<file path="src/rtl/gemm_tile_scheduler.sv">
// GEMM tile sequencer: splits an M x K by K x N job into ARRAY_ROW x ARRAY_COL output
// tiles and runs one start/done handshake per tile with the tile compute controller.
module gemm_tile_scheduler #(
    parameter int ARRAY_ROW = 8,
    parameter int ARRAY_COL = 8,
    parameter int DIM_W     = 16,
    parameter int ADDR_W    = 32
) (
    input  logic                 clk,
    input  logic                 rst,
    input  logic                 ap_start,
    input  logic [DIM_W-1:0]     cfg_m_dim,
    input  logic [DIM_W-1:0]     cfg_n_dim,
    input  logic [DIM_W-1:0]     cfg_k_dim,
    output logic                 ap_idle,
    output logic                 ap_done,
    output logic                 cfg_err,
    output logic                 tile_start,
    input  logic                 tile_done,
    output logic [DIM_W-1:0]     tile_m_idx,
    output logic [DIM_W-1:0]     tile_n_idx,
    output logic [DIM_W-1:0]     tile_rows_valid,
    output logic [DIM_W-1:0]     tile_cols_valid,
    output logic [DIM_W-1:0]     tile_k_dim,
    output logic [ADDR_W-1:0]    tile_w_base,
    output logic [ADDR_W-1:0]    tile_x_base,
    output logic [ADDR_W-1:0]    tile_y_base,
    output logic [2*DIM_W-1:0]   tiles_completed
);

    localparam logic [2:0] S_IDLE  = 3'd0;
    localparam logic [2:0] S_CHECK = 3'd1;
    localparam logic [2:0] S_ISSUE = 3'd2;
    localparam logic [2:0] S_WAIT  = 3'd3;
    localparam logic [2:0] S_NEXT  = 3'd4;
    localparam logic [2:0] S_DONE  = 3'd5;

    localparam logic [DIM_W-1:0]  ROW_D = DIM_W'(ARRAY_ROW);
    localparam logic [DIM_W-1:0]  COL_D = DIM_W'(ARRAY_COL);
    localparam logic [ADDR_W-1:0] ROW_A = ADDR_W'(ARRAY_ROW);
    localparam logic [ADDR_W-1:0] COL_A = ADDR_W'(ARRAY_COL);

    logic [2:0]          state;
    logic [DIM_W-1:0]    m_lat;
    logic [DIM_W-1:0]    n_lat;
    logic [DIM_W-1:0]    k_lat;
    logic [DIM_W-1:0]    m_idx;
    logic [DIM_W-1:0]    n_idx;
    logic [DIM_W-1:0]    rows_rem;
    logic [DIM_W-1:0]    cols_rem;
    logic [ADDR_W-1:0]   x_base;
    logic [ADDR_W-1:0]   w_base;
    logic [ADDR_W-1:0]   y_base;
    logic [ADDR_W-1:0]   y_row_base;
    logic [2*DIM_W-1:0]  tile_cnt;
    logic                err;
    logic                armed;

    logic                last_m;
    logic                last_n;
    logic [ADDR_W-1:0]   x_step;
    logic [ADDR_W-1:0]   w_step;
    logic [ADDR_W-1:0]   y_step;

    // Step sizes are constant-coefficient products of latched dimensions.
    assign x_step = ADDR_W'(k_lat) * ROW_A;
    assign w_step = ADDR_W'(k_lat) * COL_A;
    assign y_step = ADDR_W'(n_lat) * ROW_A;

    assign last_m = (rows_rem <= ROW_D);
    assign last_n = (cols_rem <= COL_D);

    always_ff @(posedge clk or posedge rst) begin
        if (rst) begin
            state      <= S_IDLE;
            m_lat      <= '0;
            n_lat      <= '0;
            k_lat      <= '0;
            m_idx      <= '0;
            n_idx      <= '0;
            rows_rem   <= '0;
            cols_rem   <= '0;
            x_base     <= '0;
            w_base     <= '0;
            y_base     <= '0;
            y_row_base <= '0;
            tile_cnt   <= '0;
            err        <= 1'b0;
            armed      <= 1'b0;
        end else begin
            // After reset a job only starts once ap_start has been seen low.
            if (!ap_start) begin
                armed <= 1'b1;
            end
            case (state)
                S_IDLE: begin
                    if (ap_start && armed) begin
                        m_lat      <= cfg_m_dim;
                        n_lat      <= cfg_n_dim;
                        k_lat      <= cfg_k_dim;
                        rows_rem   <= cfg_m_dim;
                        cols_rem   <= cfg_n_dim;
                        m_idx      <= '0;
                        n_idx      <= '0;
                        x_base     <= '0;
                        w_base     <= '0;
                        y_base     <= '0;
                        y_row_base <= '0;
                        tile_cnt   <= '0;
                        state      <= S_CHECK;
                    end
                end
                S_CHECK: begin
                    if (m_lat == '0 || n_lat == '0 || k_lat == '0) begin
                        err   <= 1'b1;
                        state <= S_DONE;
                    end else begin
                        state <= S_ISSUE;
                    end
                end
                S_ISSUE: begin
                    state <= S_WAIT;
                end
                S_WAIT: begin
                    if (tile_done) begin
                        tile_cnt <= tile_cnt + 1'b1;
                        state    <= S_NEXT;
                    end
                end
                S_NEXT: begin
                    if (!last_m) begin
                        m_idx    <= m_idx + 1'b1;
                        rows_rem <= rows_rem - ROW_D;
                        x_base   <= x_base + x_step;
                        y_base   <= y_base + y_step;
                        state    <= S_ISSUE;
                    end else if (!last_n) begin
                        m_idx      <= '0;
                        n_idx      <= n_idx + 1'b1;
                        rows_rem   <= m_lat;
                        cols_rem   <= cols_rem - COL_D;
                        x_base     <= '0;
                        w_base     <= w_base + w_step;
                        y_row_base <= y_row_base + COL_A;
                        y_base     <= y_row_base + COL_A;
                        state      <= S_ISSUE;
                    end else begin
                        state <= S_DONE;
                    end
                end
                S_DONE: begin
                    if (!ap_start) begin
                        err   <= 1'b0;
                        state <= S_IDLE;
                    end
                end
                default: begin
                    state <= S_IDLE;
                end
            endcase
        end
    end

    assign ap_idle         = (state == S_IDLE);
    assign ap_done         = (state == S_DONE);
    assign tile_start      = (state == S_ISSUE);
    assign cfg_err         = err;
    assign tile_m_idx      = m_idx;
    assign tile_n_idx      = n_idx;
    assign tile_rows_valid = last_m ? rows_rem : ROW_D;
    assign tile_cols_valid = last_n ? cols_rem : COL_D;
    assign tile_k_dim      = k_lat;
    assign tile_w_base     = w_base;
    assign tile_x_base     = x_base;
    assign tile_y_base     = y_base;
    assign tiles_completed = tile_cnt;

endmodule

</file>
<file path="config.mk">
export PLATFORM = asap7
export DESIGN_NAME = gemm_tile_scheduler
export DESIGN_NICKNAME = d
export VERILOG_FILES = /design/src/rtl/gemm_tile_scheduler.sv
export SDC_FILE = /design/constraint.sdc
export NUM_CORES = 1
export LEC_CHECK = 0
export BUFFER_PORTS_ARGS = -buffer_cell BUFx2_ASAP7_75t_R
export CELL_PAD_IN_SITES_DETAIL_PLACEMENT = 2
export CELL_PAD_IN_SITES_GLOBAL_PLACEMENT = 2
export CORE_UTILIZATION = 42
export CORNER = TC
export DETAILED_ROUTE_END_ITERATION = 16
export PLACE_DENSITY = 0.9
export SYNTH_ARGS = -nofsm -noshare
export SYNTH_HDL_FRONTEND = slang
export SYNTH_SLANG_ARGS = --single-unit
</file>
<file path="constraint.sdc">
# times in ps, capacitances in fF
create_clock -name clk -period 2820 [get_ports clk]
set_input_delay 705 -clock clk [delete_from_list [all_inputs] [get_ports clk]]
set_output_delay 705 -clock clk [all_outputs]
set_load 2 [all_outputs]
</file>
==> results of run 1 <==
worst max-delay path: cells and delay by family, from the launching register on:
family,cells,cell delay (ps)
buf+inv,1,23
flops,1,81
simple gates,6,235
metal layers:
layer | wire length [µm] | track usage (%) | part of all wire [%] | up-vias
M1 | - | - | - | 7133
M2 | 2640 | 26.0 | 36 | 11703
M3 | 3810 | 26.0 | 52 | 1133
M4 | 650 | 2.84 | 8.9 | 202
M5 | 174 | 1.79 | 2.4 | 0
M6 | 0 | 0 | 0 | 0
M7 | 0 | 0 | 0 | -
per-stage QoR:
step / power [mW] / instance area [µm²] / setup slack (ps) / instances
global placement: 0.497 / 288 / 1723 / 2510
detailed placement: 0.505 / 288 / 1720 / 2510
global route: 0.621 / 296 / 1670 / 2543
floorplan: 0.461 / 276 / 1380 / 2237
CTS: 0.600 / 296 / 1684 / 2542
finish: 0.600 / 296 / 1684 / 2543
cells by family after synthesis:
family | after synthesis
other cells | 2
xor+xnor | 122
buf+inv | 378
fa+ha+maj | 48
compound gates | 499
simple gates | 628
flops | 266
power groups by stage:
stage / Sequential [mW] / Clock [mW] / Combinational [mW]
finish: 0.172 / 0.0948 / 0.333
global route: 0.175 / 0.0987 / 0.348
CTS: 0.172 / 0.0953 / 0.333
detailed placement: 0.174 / 0 / 0.331
global placement: 0.173 / 0 / 0.324
floorplan: 0.150 / 0 / 0.311
placed cells by master, fill, tap and decap left out, types with 8 or more instances in the layout:
cell / instances
BUFx3: 8
INVx1: 220
AO22x1: 12
OAI22x1: 17
OA21x2: 117
OR2x2: 94
AOI21x1: 42
AND2x2: 71
OAI21x1: 71
NAND2x1: 116
AO221x1: 10
NOR2x1: 56
AND5x1: 9
XOR2x2: 39
NAND3x1: 11
OR5x1: 17
AO32x1: 33
OR4x1: 54
MAJx2: 45
XNOR2x2: 82
AO21x1: 125
BUFx16f: 16
OR3x1: 71
BUFx2: 233
TIELOx1: 30
DFFASRHQNx1: 266
OA211x2: 39
AND3x1: 90
TIEHIx1: 266
AND4x1: 31
synthesized netlist by cell type, types with 39 or more instances:
| cell | number | area [µm²] |
|---|---|---|
| AO21x1 | 126 | 11.0 |
| DFFASRHQNx1 | 266 | 101 |
| OAI21x1 | 71 | 8.28 |
| AND3x1 | 90 | 7.87 |
| NAND2x1 | 116 | 10.1 |
| INVx1 | 221 | 9.67 |
| AOI21x1 | 42 | 4.90 |
| OR2x2 | 94 | 8.22 |
| OA211x2 | 39 | 4.55 |
| OR3x1 | 71 | 6.21 |
| OR4x1 | 54 | 5.51 |
| XNOR2x2 | 82 | 13.2 |
| AND2x2 | 71 | 6.21 |
| NOR2x1 | 56 | 4.90 |
| MAJx2 | 45 | 5.90 |
| XOR2x2 | 39 | 6.25 |
| BUFx2 | 156 | 11.4 |
| OA21x2 | 117 | 11.9 |
sequential cells by signal, indices dropped and copies added (netlist names), 29 cells and up:
| name | count |
|---|---|
| tiles_completed | 32 |
| tile_x_base | 29 |
| y_row_base | 29 |
| tile_w_base | 29 |
| tile_y_base | 30 |
how the worst max path moves through the flow:
stage                                  from                           to  depth (start not counted)
finish              cols_rem[3]$_DFFE_PP0P_           tile_cols_valid[0]                          7
detailed placement                 ap_start  tile_w_base[29]$_DFFE_PP0P_                          9
global route        cols_rem[4]$_DFFE_PP0P_           tile_cols_valid[0]                          7
CTS                 cols_rem[4]$_DFFE_PP0P_           tile_cols_valid[0]                          7
global placement                   ap_start  tile_w_base[25]$_DFFE_PP0P_                          9
floorplan                               rst            armed$_DFFE_PP0N_                          1
cell type report:
type,instances,area [µm²]
clock buffers,23,6.42
fillers,4016,324
inverters,221,9.71
tie cells,296,12.9
multi-input cells,1297,141
well taps,184,5.37
repair buffers,247,18.9
clock inverters,9,1.25
flip-flops and latches,266,101
==> flow_metrics.tcl, run 1 <==
set metrics [dict create \
    rsz0062_at_grt "no" \
    portBuffers 233 \
    cpPeakStageDelay_ps 81 \
    start_kind "register" \
    drv_cap 0 \
    grt_usage_pct 11.7 \
    path_common_cell "AND4x1" \
    power.density_nw_per_um2 2030 \
    ctsHtreeMaxLevel 1 \
    die_y_um 27.0 \
    cts_tree "done" \
    ios 264 \
    sw_frac_of_total_pct 43.6 \
    crit-reg2reg-capture "tile_w_base[29]$_DFFE_PP0P_" \
    dr.pass1.iters 4 \
    p_leak_nw 225 \
    gr-total-overflow 0 \
    path_class "reg2out" \
    cts_root_buffer "BUFx8" \
    hold_end "armed$_DFFE_PP0N_" \
    ys_warn_count 1 \
    synth_comb_area_leader "simple AND/OR/NAND/NOR gates" \
    grt_pass1_wl_um 11100 \
    pwr-share-comb_pct 55.5 \
    yosys.area_share.simple_pct 22.2 \
    syn_avg_cell_area_um2 0.135 \
    skew_ps 11.5 \
    wl_per_cell_um 2.86 \
    syn_area_um2 263 \
    synth-xor-area-share_pct 7.45 \
    syn_inst 1943 \
    endpoint_kind "primary output" \
    cts_sinks 266 \
    start_util_pct 42.4 \
    required_ps 2115 \
    core_um2 620 \
    intPower_mw 0.338 \
    finalCritPeriodShare_pct 40.3 \
    post_cts_resized 0 \
    slew_headroom_pct 12.4 \
    p_sw_mw 0.262 \
    synth_fa_ha_area_share_pct 2.48 \
    grt_pass1_vias 19375 \
    synth_compound_area_share_pct 21.3 \
    vias_per_cell 7.93 \
    cts.reportedPaths.clkPinSlew_ps 17 \
    antenna_cells 0 \
    num_rows 92 \
    wl_um 7280 \
    yosysUniqueCellTypes 44 \
    gp_congestion 0.584 \
    tightest_slew_ps 280 \
    grt_max_degree 135 \
    drive_gt1_share_pct 33.6 \
    yosys_register_bits 266 \
    timing.fmax_mhz 881 \
    pwr-share-clk_pct 15.8 \
    setup_tns_ps 0 \
    cts_buffers 18 \
    crit_slowest_cell "DFFASRHQNx1" \
    synth-async-reset-ratio_pct 100 \
    slew_violations 0 \
    cp.arrival_ps 431 \
    nNetsFinal 2402 \
    final_util_pct 47.8 \
    timing.final.crit_period_ps 1136 \
    drc 0 \
    ys.flop_type "DFFASRHQNx1" \
    drt_iter0_markers 488 \
    die_w_um 27.0 \
    hp-class "reg2reg" \
    worst-r2r-cell-count 10 \
    cts_buffer_depth 3 \
    seqPwrFrac_pct 28.7 \
    status "completed" \
    rr_startpoint "state[2]$_DFFE_PP0P_" \
    insertion_delay_ps 94 \
    path_cells "AND4x1 > AND5x2 > AND2x2 > AND4x1 > NAND2x1 > NOR2x1 > BUFx2" \
    syn_to_final_growth_pct 12.7 \
    hold_depth 1 \
    antenna_left 0 \
    whs_ps 53.3 \
    path_max_fanout 8 \
    hp-start "armed$_DFFE_PP0N_" \
    cts_setup_buffers 0 \
    hold_violations 0 \
    die_area_um2 729 \
    vias 20171 \
    ctsHoldBuffers 0 \
    synth-seq-area-share_pct 38.4 \
    vdd_drop_max_uv 946 \
    dp_hpwl_um 5210 \
    setup_violations 0 \
    rrSetupSlack_ps 2177 \
]
(Power assumes the default switching activity.)
==> inputs of run 2 (changes only) <==
CORE_UTILIZATION = 39   (was 42)
PLACE_DENSITY = 0.85   (was 0.9)
clock period = 1120 ps   (was 2820 ps; I/O delays follow)
==> run 2 against run 1 <==
  * Cell count is 2.2% higher
  * Wire length is 1.9% lower
  * Critical endpoint is now tile_cols_valid[2]
  * Via count decreased by 0.42%
  * Largest power group unchanged
  * Hold slack lost 0.37 ps
  * First-iteration DRC count decreased by 16%
  * Die area increased by 7.1%
  * Register-to-register slack got worse by 1700 ps
  * Clock skew shrank 2.9 ps
  * Highest routed layer unchanged
  * Sequential share of layout area down 0.18 points
==> flow_metrics.tcl, run 2 (synthesized netlist as in run 1, its figures left out) <==
set metrics [dict create \
    whs_ps 52.9 \
    drv_cap 0 \
    start_util_pct 39.5 \
    nNetsFinal 2404 \
    cts_buffer_depth 3 \
    num_rows 95 \
    finalPower_mw 1.51 \
    hold_violations 0 \
    grt_pass1_wl_um 10800 \
    endpoint_kind "primary output" \
    vdd_drop_max_uv 2140 \
    grt-busiest-layer "M2" \
    vias_per_cell 7.73 \
    core_um2 665 \
    cts_root_buffer "BUFx8" \
    worst_slack_ps 406 \
    m3_usage_pct 22.8 \
    portBuffers 233 \
    die_w_um 28.0 \
    finalCritPeriodShare_pct 63.8 \
    cts_sinks 266 \
    place_area_um2 289 \
    cts_tree "done" \
    multi_input_area_um2 141 \
    worst-r2r-cell-count 9 \
    timing.fmax_mhz 1400 \
    drt_iter0_markers 410 \
    cts_buffers 18 \
    path_max_fanout 8 \
    insertion_delay_ps 89 \
    required_ps 840 \
    fillCellCount 4225 \
    drc 0 \
    grt_pass1_vias 19114 \
    register_area_um2 101 \
    dr.pass1.iters 4 \
    post_cts_resized 0 \
    cts_setup_buffers 0 \
    ctsHoldBuffers 0 \
    path_class "reg2out" \
    stdcell_count 2599 \
    hp-start "armed$_DFFE_PP0N_" \
    grt_max_degree 119 \
    hold_depth 1 \
    hold_end "armed$_DFFE_PP0N_" \
    hp-class "reg2reg" \
    wl_um 7140 \
    rrSetupSlack_ps 464 \
    gp_congestion 0.566 \
    cp.arrival_ps 434 \
    place_inst 2566 \
    antenna_cells 0 \
    m2_usage_pct 24.8 \
    largest_reg_flops 32 \
    gr-usage-m4_pct 2.22 \
    layout_common_cells "DFFASRHQNx1 (266), TIEHIx1 (266), BUFx2 (234)" \
    rsz0062_at_grt "no" \
    antenna_left 0 \
    slew_violations 0 \
    start_kind "register" \
    die_area_um2 781 \
    vias 20086 \
    gr-total-overflow 0 \
    rr_startpoint "state[2]$_DFFE_PP0P_" \
    path_common_cell "AND4x1" \
    crit-reg2reg-capture "tile_x_base[30]$_DFFE_PP0P_" \
    crit_slowest_cell "DFFASRHQNx1" \
    dp_hpwl_um 5220 \
    setup_tns_ps 0 \
    power.density_nw_per_um2 5070 \
    ios 264 \
    final_util_pct 44.7 \
    status "completed" \
    ctsHtreeMaxLevel 1 \
    skew_ps 8.68 \
    timing.final.crit_period_ps 714 \
    tightest_slew_ps 234 \
    path_cells "AND4x1 > AND5x2 > AND2x2 > AND4x1 > NAND2x1 > NOR2x1 > BUFx2" \
    p_leak_nw 225 \
    place_ws_ps 441 \
    setup_violations 0 \
    drive_gt1_share_pct 33.6 \
    syn_to_final_growth_pct 13.3 \
    cts.reportedPaths.clkPinSlew_ps 16 \
    slew_headroom_pct 26.9 \
    die_y_um 28.0 \
    wl_per_cell_um 2.75 \
    fin_area_um2 298 \
    grt_usage_pct 10.6 \
    cpPeakStageDelay_ps 83 \
]
[run 2: changes by cell type in the layout (fill, tap and decap cells not counted)]
cell / before / now
INVx4: 4 / 2
BUFx10: 2 / 5
INVx3: 4 / 3
BUFx6f: 5 / 0
CKINVDCx11: 1 / 0
INVx6: 0 / 1
BUFx2: 233 / 234
BUFx3: 8 / 14
[run 2: worst max-delay path by stage]
stage | startpoint | endpoint | cells after the start
5_1_grt | cols_rem[3]$_DFFE_PP0P_ | tile_cols_valid[2] | 7
2_1_floorplan | rst | armed$_DFFE_PP0N_ | 1
6_report | cols_rem[3]$_DFFE_PP0P_ | tile_cols_valid[2] | 7
3_5_place_dp | ap_start | tile_x_base[29]$_DFFE_PP0P_ | 8
3_3_place_gp | ap_start | tile_x_base[29]$_DFFE_PP0P_ | 8
4_1_cts | cols_rem[4]$_DFFE_PP0P_ | tile_cols_valid[2] | 7
[run 2: cell type report]
type                            count  area share, %
Tap cell                          238           2.33
Inverter                          221           3.26
Timing Repair Buffer              249           6.34
Tie cell                          296           4.35
Sequential cell                   266           33.9
Clock inverter                      6          0.250
Clock buffer                       26           2.32
Multi-Input combinational cell   1297           47.3
[run 2: where the power goes]
group          switching (mW)  total (mW)  internal [mW]
logic                   0.418       0.833          0.415
clock network           0.109       0.241          0.131
registers               0.123       0.434          0.311
[run 2: critical path: cells and delay by family, from the launching register on]
kind	cells	cell delay [ps]
and+or+nand+nor	6	236
DFF	1	83
buffers and inverters	1	23
[run 2: layer usage]
metal | vias up | wire length (µm) | share of wire [%]
M7 | - | 0 | 0
M2 | 11674 | 2750 | 39
M5 | 0 | 174 | 2.4
M4 | 185 | 580 | 8.1
M1 | 7136 | - | -
M6 | 0 | 0 | 0
M3 | 1091 | 3630 | 51
==> inputs of run 3 (changes only) <==
ABC_AREA = 1   (was unset)
CORE_UTILIZATION = 35   (was 39)
PLACE_DENSITY = 0.82   (was 0.85)
clock period = 642 ps   (was 1120 ps; I/O delays follow)
==> run 3 against run 2 <==
  * Setup slack got worse by 350 ps
  * Sequential share of layout area decreased by 3.2 points
  * Final area increased by 10%
  * Die area increased by 21%
  * Area after synthesis increased by 11%
  * Clock skew increased by 2.0 ps
  * First-iteration DRC count decreased by 6.6%
  * Critical path depth unchanged
  * Critical path type unchanged
  * Critical endpoint is now tile_cols_valid[1]
==> flow_metrics.tcl, run 3 <==
set metrics [dict create \
    status "completed" \
    endpoint_kind "primary output" \
    hp-class "reg2reg" \
    ios 264 \
    cts_setup_buffers 0 \
    path_cells "AND2x2 > AND3x1 > AND3x1 > INVx1 > OR5x1 > AOI21x1 > BUFx2" \
    p_leak_nw 242 \
    cp.arrival_ps 426 \
    syn_inst 2318 \
    tightest_slew_ps 283 \
    synth-seq-area-share_pct 34.7 \
    synth_comb_area_leader "simple AND/OR/NAND/NOR gates" \
    vias 21853 \
    hold_violations 0 \
    cp-endpoint "tile_cols_valid[1]" \
    slew_violations 0 \
    timing.fmax_mhz 1710 \
    nNetsFinal 2821 \
    syn_area_um2 290 \
    layout_commonest_cell "INVx1" \
    gp_congestion 0.568 \
    largest_reg_flops 32 \
    setup_violations 0 \
    startpoint "cols_rem[4]$_DFFE_PP0P_" \
    portBuffers 233 \
    rsz0062_at_grt "no" \
    cts_root_buffer "BUFx8" \
    yosys_register_bits 266 \
    finalPower_mw 2.71 \
    rr_startpoint "rows_rem[7]$_DFFE_PP0P_" \
    worst-r2r-cell-count 11 \
    required_ps 482 \
    crit-reg2reg-capture "tile_m_idx[14]$_DFFE_PP0P_" \
    die_y_um 30.8 \
    grt_pass1_vias 21707 \
    drv_cap 0 \
    drive_gt1_share_pct 21.9 \
    synth_fa_ha_area_share_pct 0.482 \
    start_kind "register" \
    syn_avg_cell_area_um2 0.125 \
    layout_common_cells "INVx1 (378), NOR2x1 (279), DFFASRHQNx1 (266), TIEHIx1 (266), BUFx2 (235)" \
    yosysUniqueCellTypes 44 \
    ys.flop_type "DFFASRHQNx1" \
    cts_buffers 18 \
    slew_headroom_pct 11.7 \
    rrSetupSlack_ps 138 \
    start_util_pct 35.3 \
    cpPeakStageDelay_ps 77 \
    vdd_drop_max_uv 2880 \
    power.density_nw_per_um2 8250 \
    synth_compound_area_share_pct 22.6 \
    ys_warn_count 1 \
    post_cts_resized 0 \
    wl_um 8070 \
    synth_top_area_share_pct 34.7 \
    final_util_pct 39.9 \
    path_max_fanout 6 \
    finalCritPeriodShare_pct 91.4 \
    insertion_delay_ps 91 \
    cts_sinks 266 \
    drt_iter0_markers 383 \
    cts_buffer_depth 3 \
    num_rows 106 \
    synth_common_cells "INVx1 (379), NOR2x1 (279), DFFASRHQNx1 (266)" \
    wl_per_cell_um 2.65 \
    synth_area_leader_cell "DFFASRHQNx1" \
    path_common_cell "AND3x1" \
    vias_per_cell 7.18 \
    antenna_left 0 \
    syn_to_final_growth_pct 13.0 \
    grt_max_degree 98 \
    grt_usage_pct 10.1 \
    die_w_um 30.8 \
    synth_most_common_cell "INVx1" \
    path_class "reg2out" \
    dr.pass1.iters 4 \
    synth-xor-area-share_pct 5.74 \
    fillCellCount 5187 \
    dp_hpwl_um 6380 \
    drc 0 \
    yosys.area_share.simple_pct 27.3 \
    skew_ps 10.6 \
    synth-async-reset-ratio_pct 100 \
    gr-total-overflow 0 \
    grt_pass1_wl_um 12300 \
    timing.final.crit_period_ps 587 \
    crit_slowest_cell "DFFASRHQNx1" \
    antenna_cells 0 \
    ctsHoldBuffers 0 \
    cts_tree "done" \
    synth_area_leaders "DFFASRHQNx1 (35%), NOR2x1 (8.4%), OAI21x1 (6.8%)" \
    core_um2 824 \
    cts.reportedPaths.clkPinSlew_ps 19 \
    setup_tns_ps 0 \
    die_area_um2 949 \
    ctsHtreeMaxLevel 1 \
]
## run 3: stage by stage
step / hold WS [ps] / std cells / area (µm²) / setup slack [ps]
after CTS: 54.0 / 3044 / 328 / 55.2
after global placement: 53.7 / 3012 / 321 / 119
final: 53.3 / 3044 / 328 / 55.5
after global routing: 56.1 / 3044 / 328 / 42.4
after detailed placement: 54.4 / 3012 / 321 / 113
after floorplan: 51.4 / 2612 / 303 / 122
## run 3: power breakdown
| part | total [mW] | switching, mW | leakage [nW] | internal [mW] |
|---|---|---|---|---|
| registers | 0.790 | 0.221 | 40.9 | 0.569 |
| logic | 1.50 | 0.875 | 190 | 0.625 |
| clock network | 0.420 | 0.195 | 11.1 | 0.225 |
| total | 2.71 | 1.29 | 242 | 1.42 |
## run 3: final cells by class
cell class / instances / area (µm²) / share of cell area (%)
clock buffers: 26 / 6.77 / 2.06
clock inverters: 6 / 0.787 / 0.240
inverters: 388 / 17.2 / 5.25
multi-input cells: 1545 / 163 / 49.7
flip-flops and latches: 266 / 101 / 30.7
well taps: 266 / 7.76 / 2.36
tie cells: 296 / 12.9 / 3.94
repair buffers: 251 / 19.0 / 5.78
## run 3: logic make-up after synthesis
logic type	count (synthesis)
and+or+nand+nor	850
AOI/OAI and AO/OA	582
buffers and inverters	505
DFF	266
xor gates and xnor gates	104
adders and majority gates	9
other	2
## run 3: critical path, delay by kind of cell, from the launching register on
family,cells,cell delay (ps)
and+or+nand+nor,4,185
DFF,1,77
buffers and inverters,2,46
AOI/OAI and AO/OA,1,25
## run 3: how the worst min path moves through the flow
stage | start | endpoint | cells after the start
detailed placement | armed$_DFFE_PP0N_ | armed$_DFFE_PP0N_ | 1
floorplan | armed$_DFFE_PP0N_ | armed$_DFFE_PP0N_ | 1
CTS | armed$_DFFE_PP0N_ | armed$_DFFE_PP0N_ | 1
finish | armed$_DFFE_PP0N_ | armed$_DFFE_PP0N_ | 1
global route | armed$_DFFE_PP0N_ | armed$_DFFE_PP0N_ | 1
global placement | armed$_DFFE_PP0N_ | armed$_DFFE_PP0N_ | 1
## run 3: metal layers
layer  global-route usage, %  up-vias  wire length (µm)
M1                         -     8027                 -
M2                      22.5    12711              3100
M5                      2.13        0               260
M3                      21.8      926              4120
M4                      2.31      189               587
M6                         0        0                 0
M7                         0        -                 0
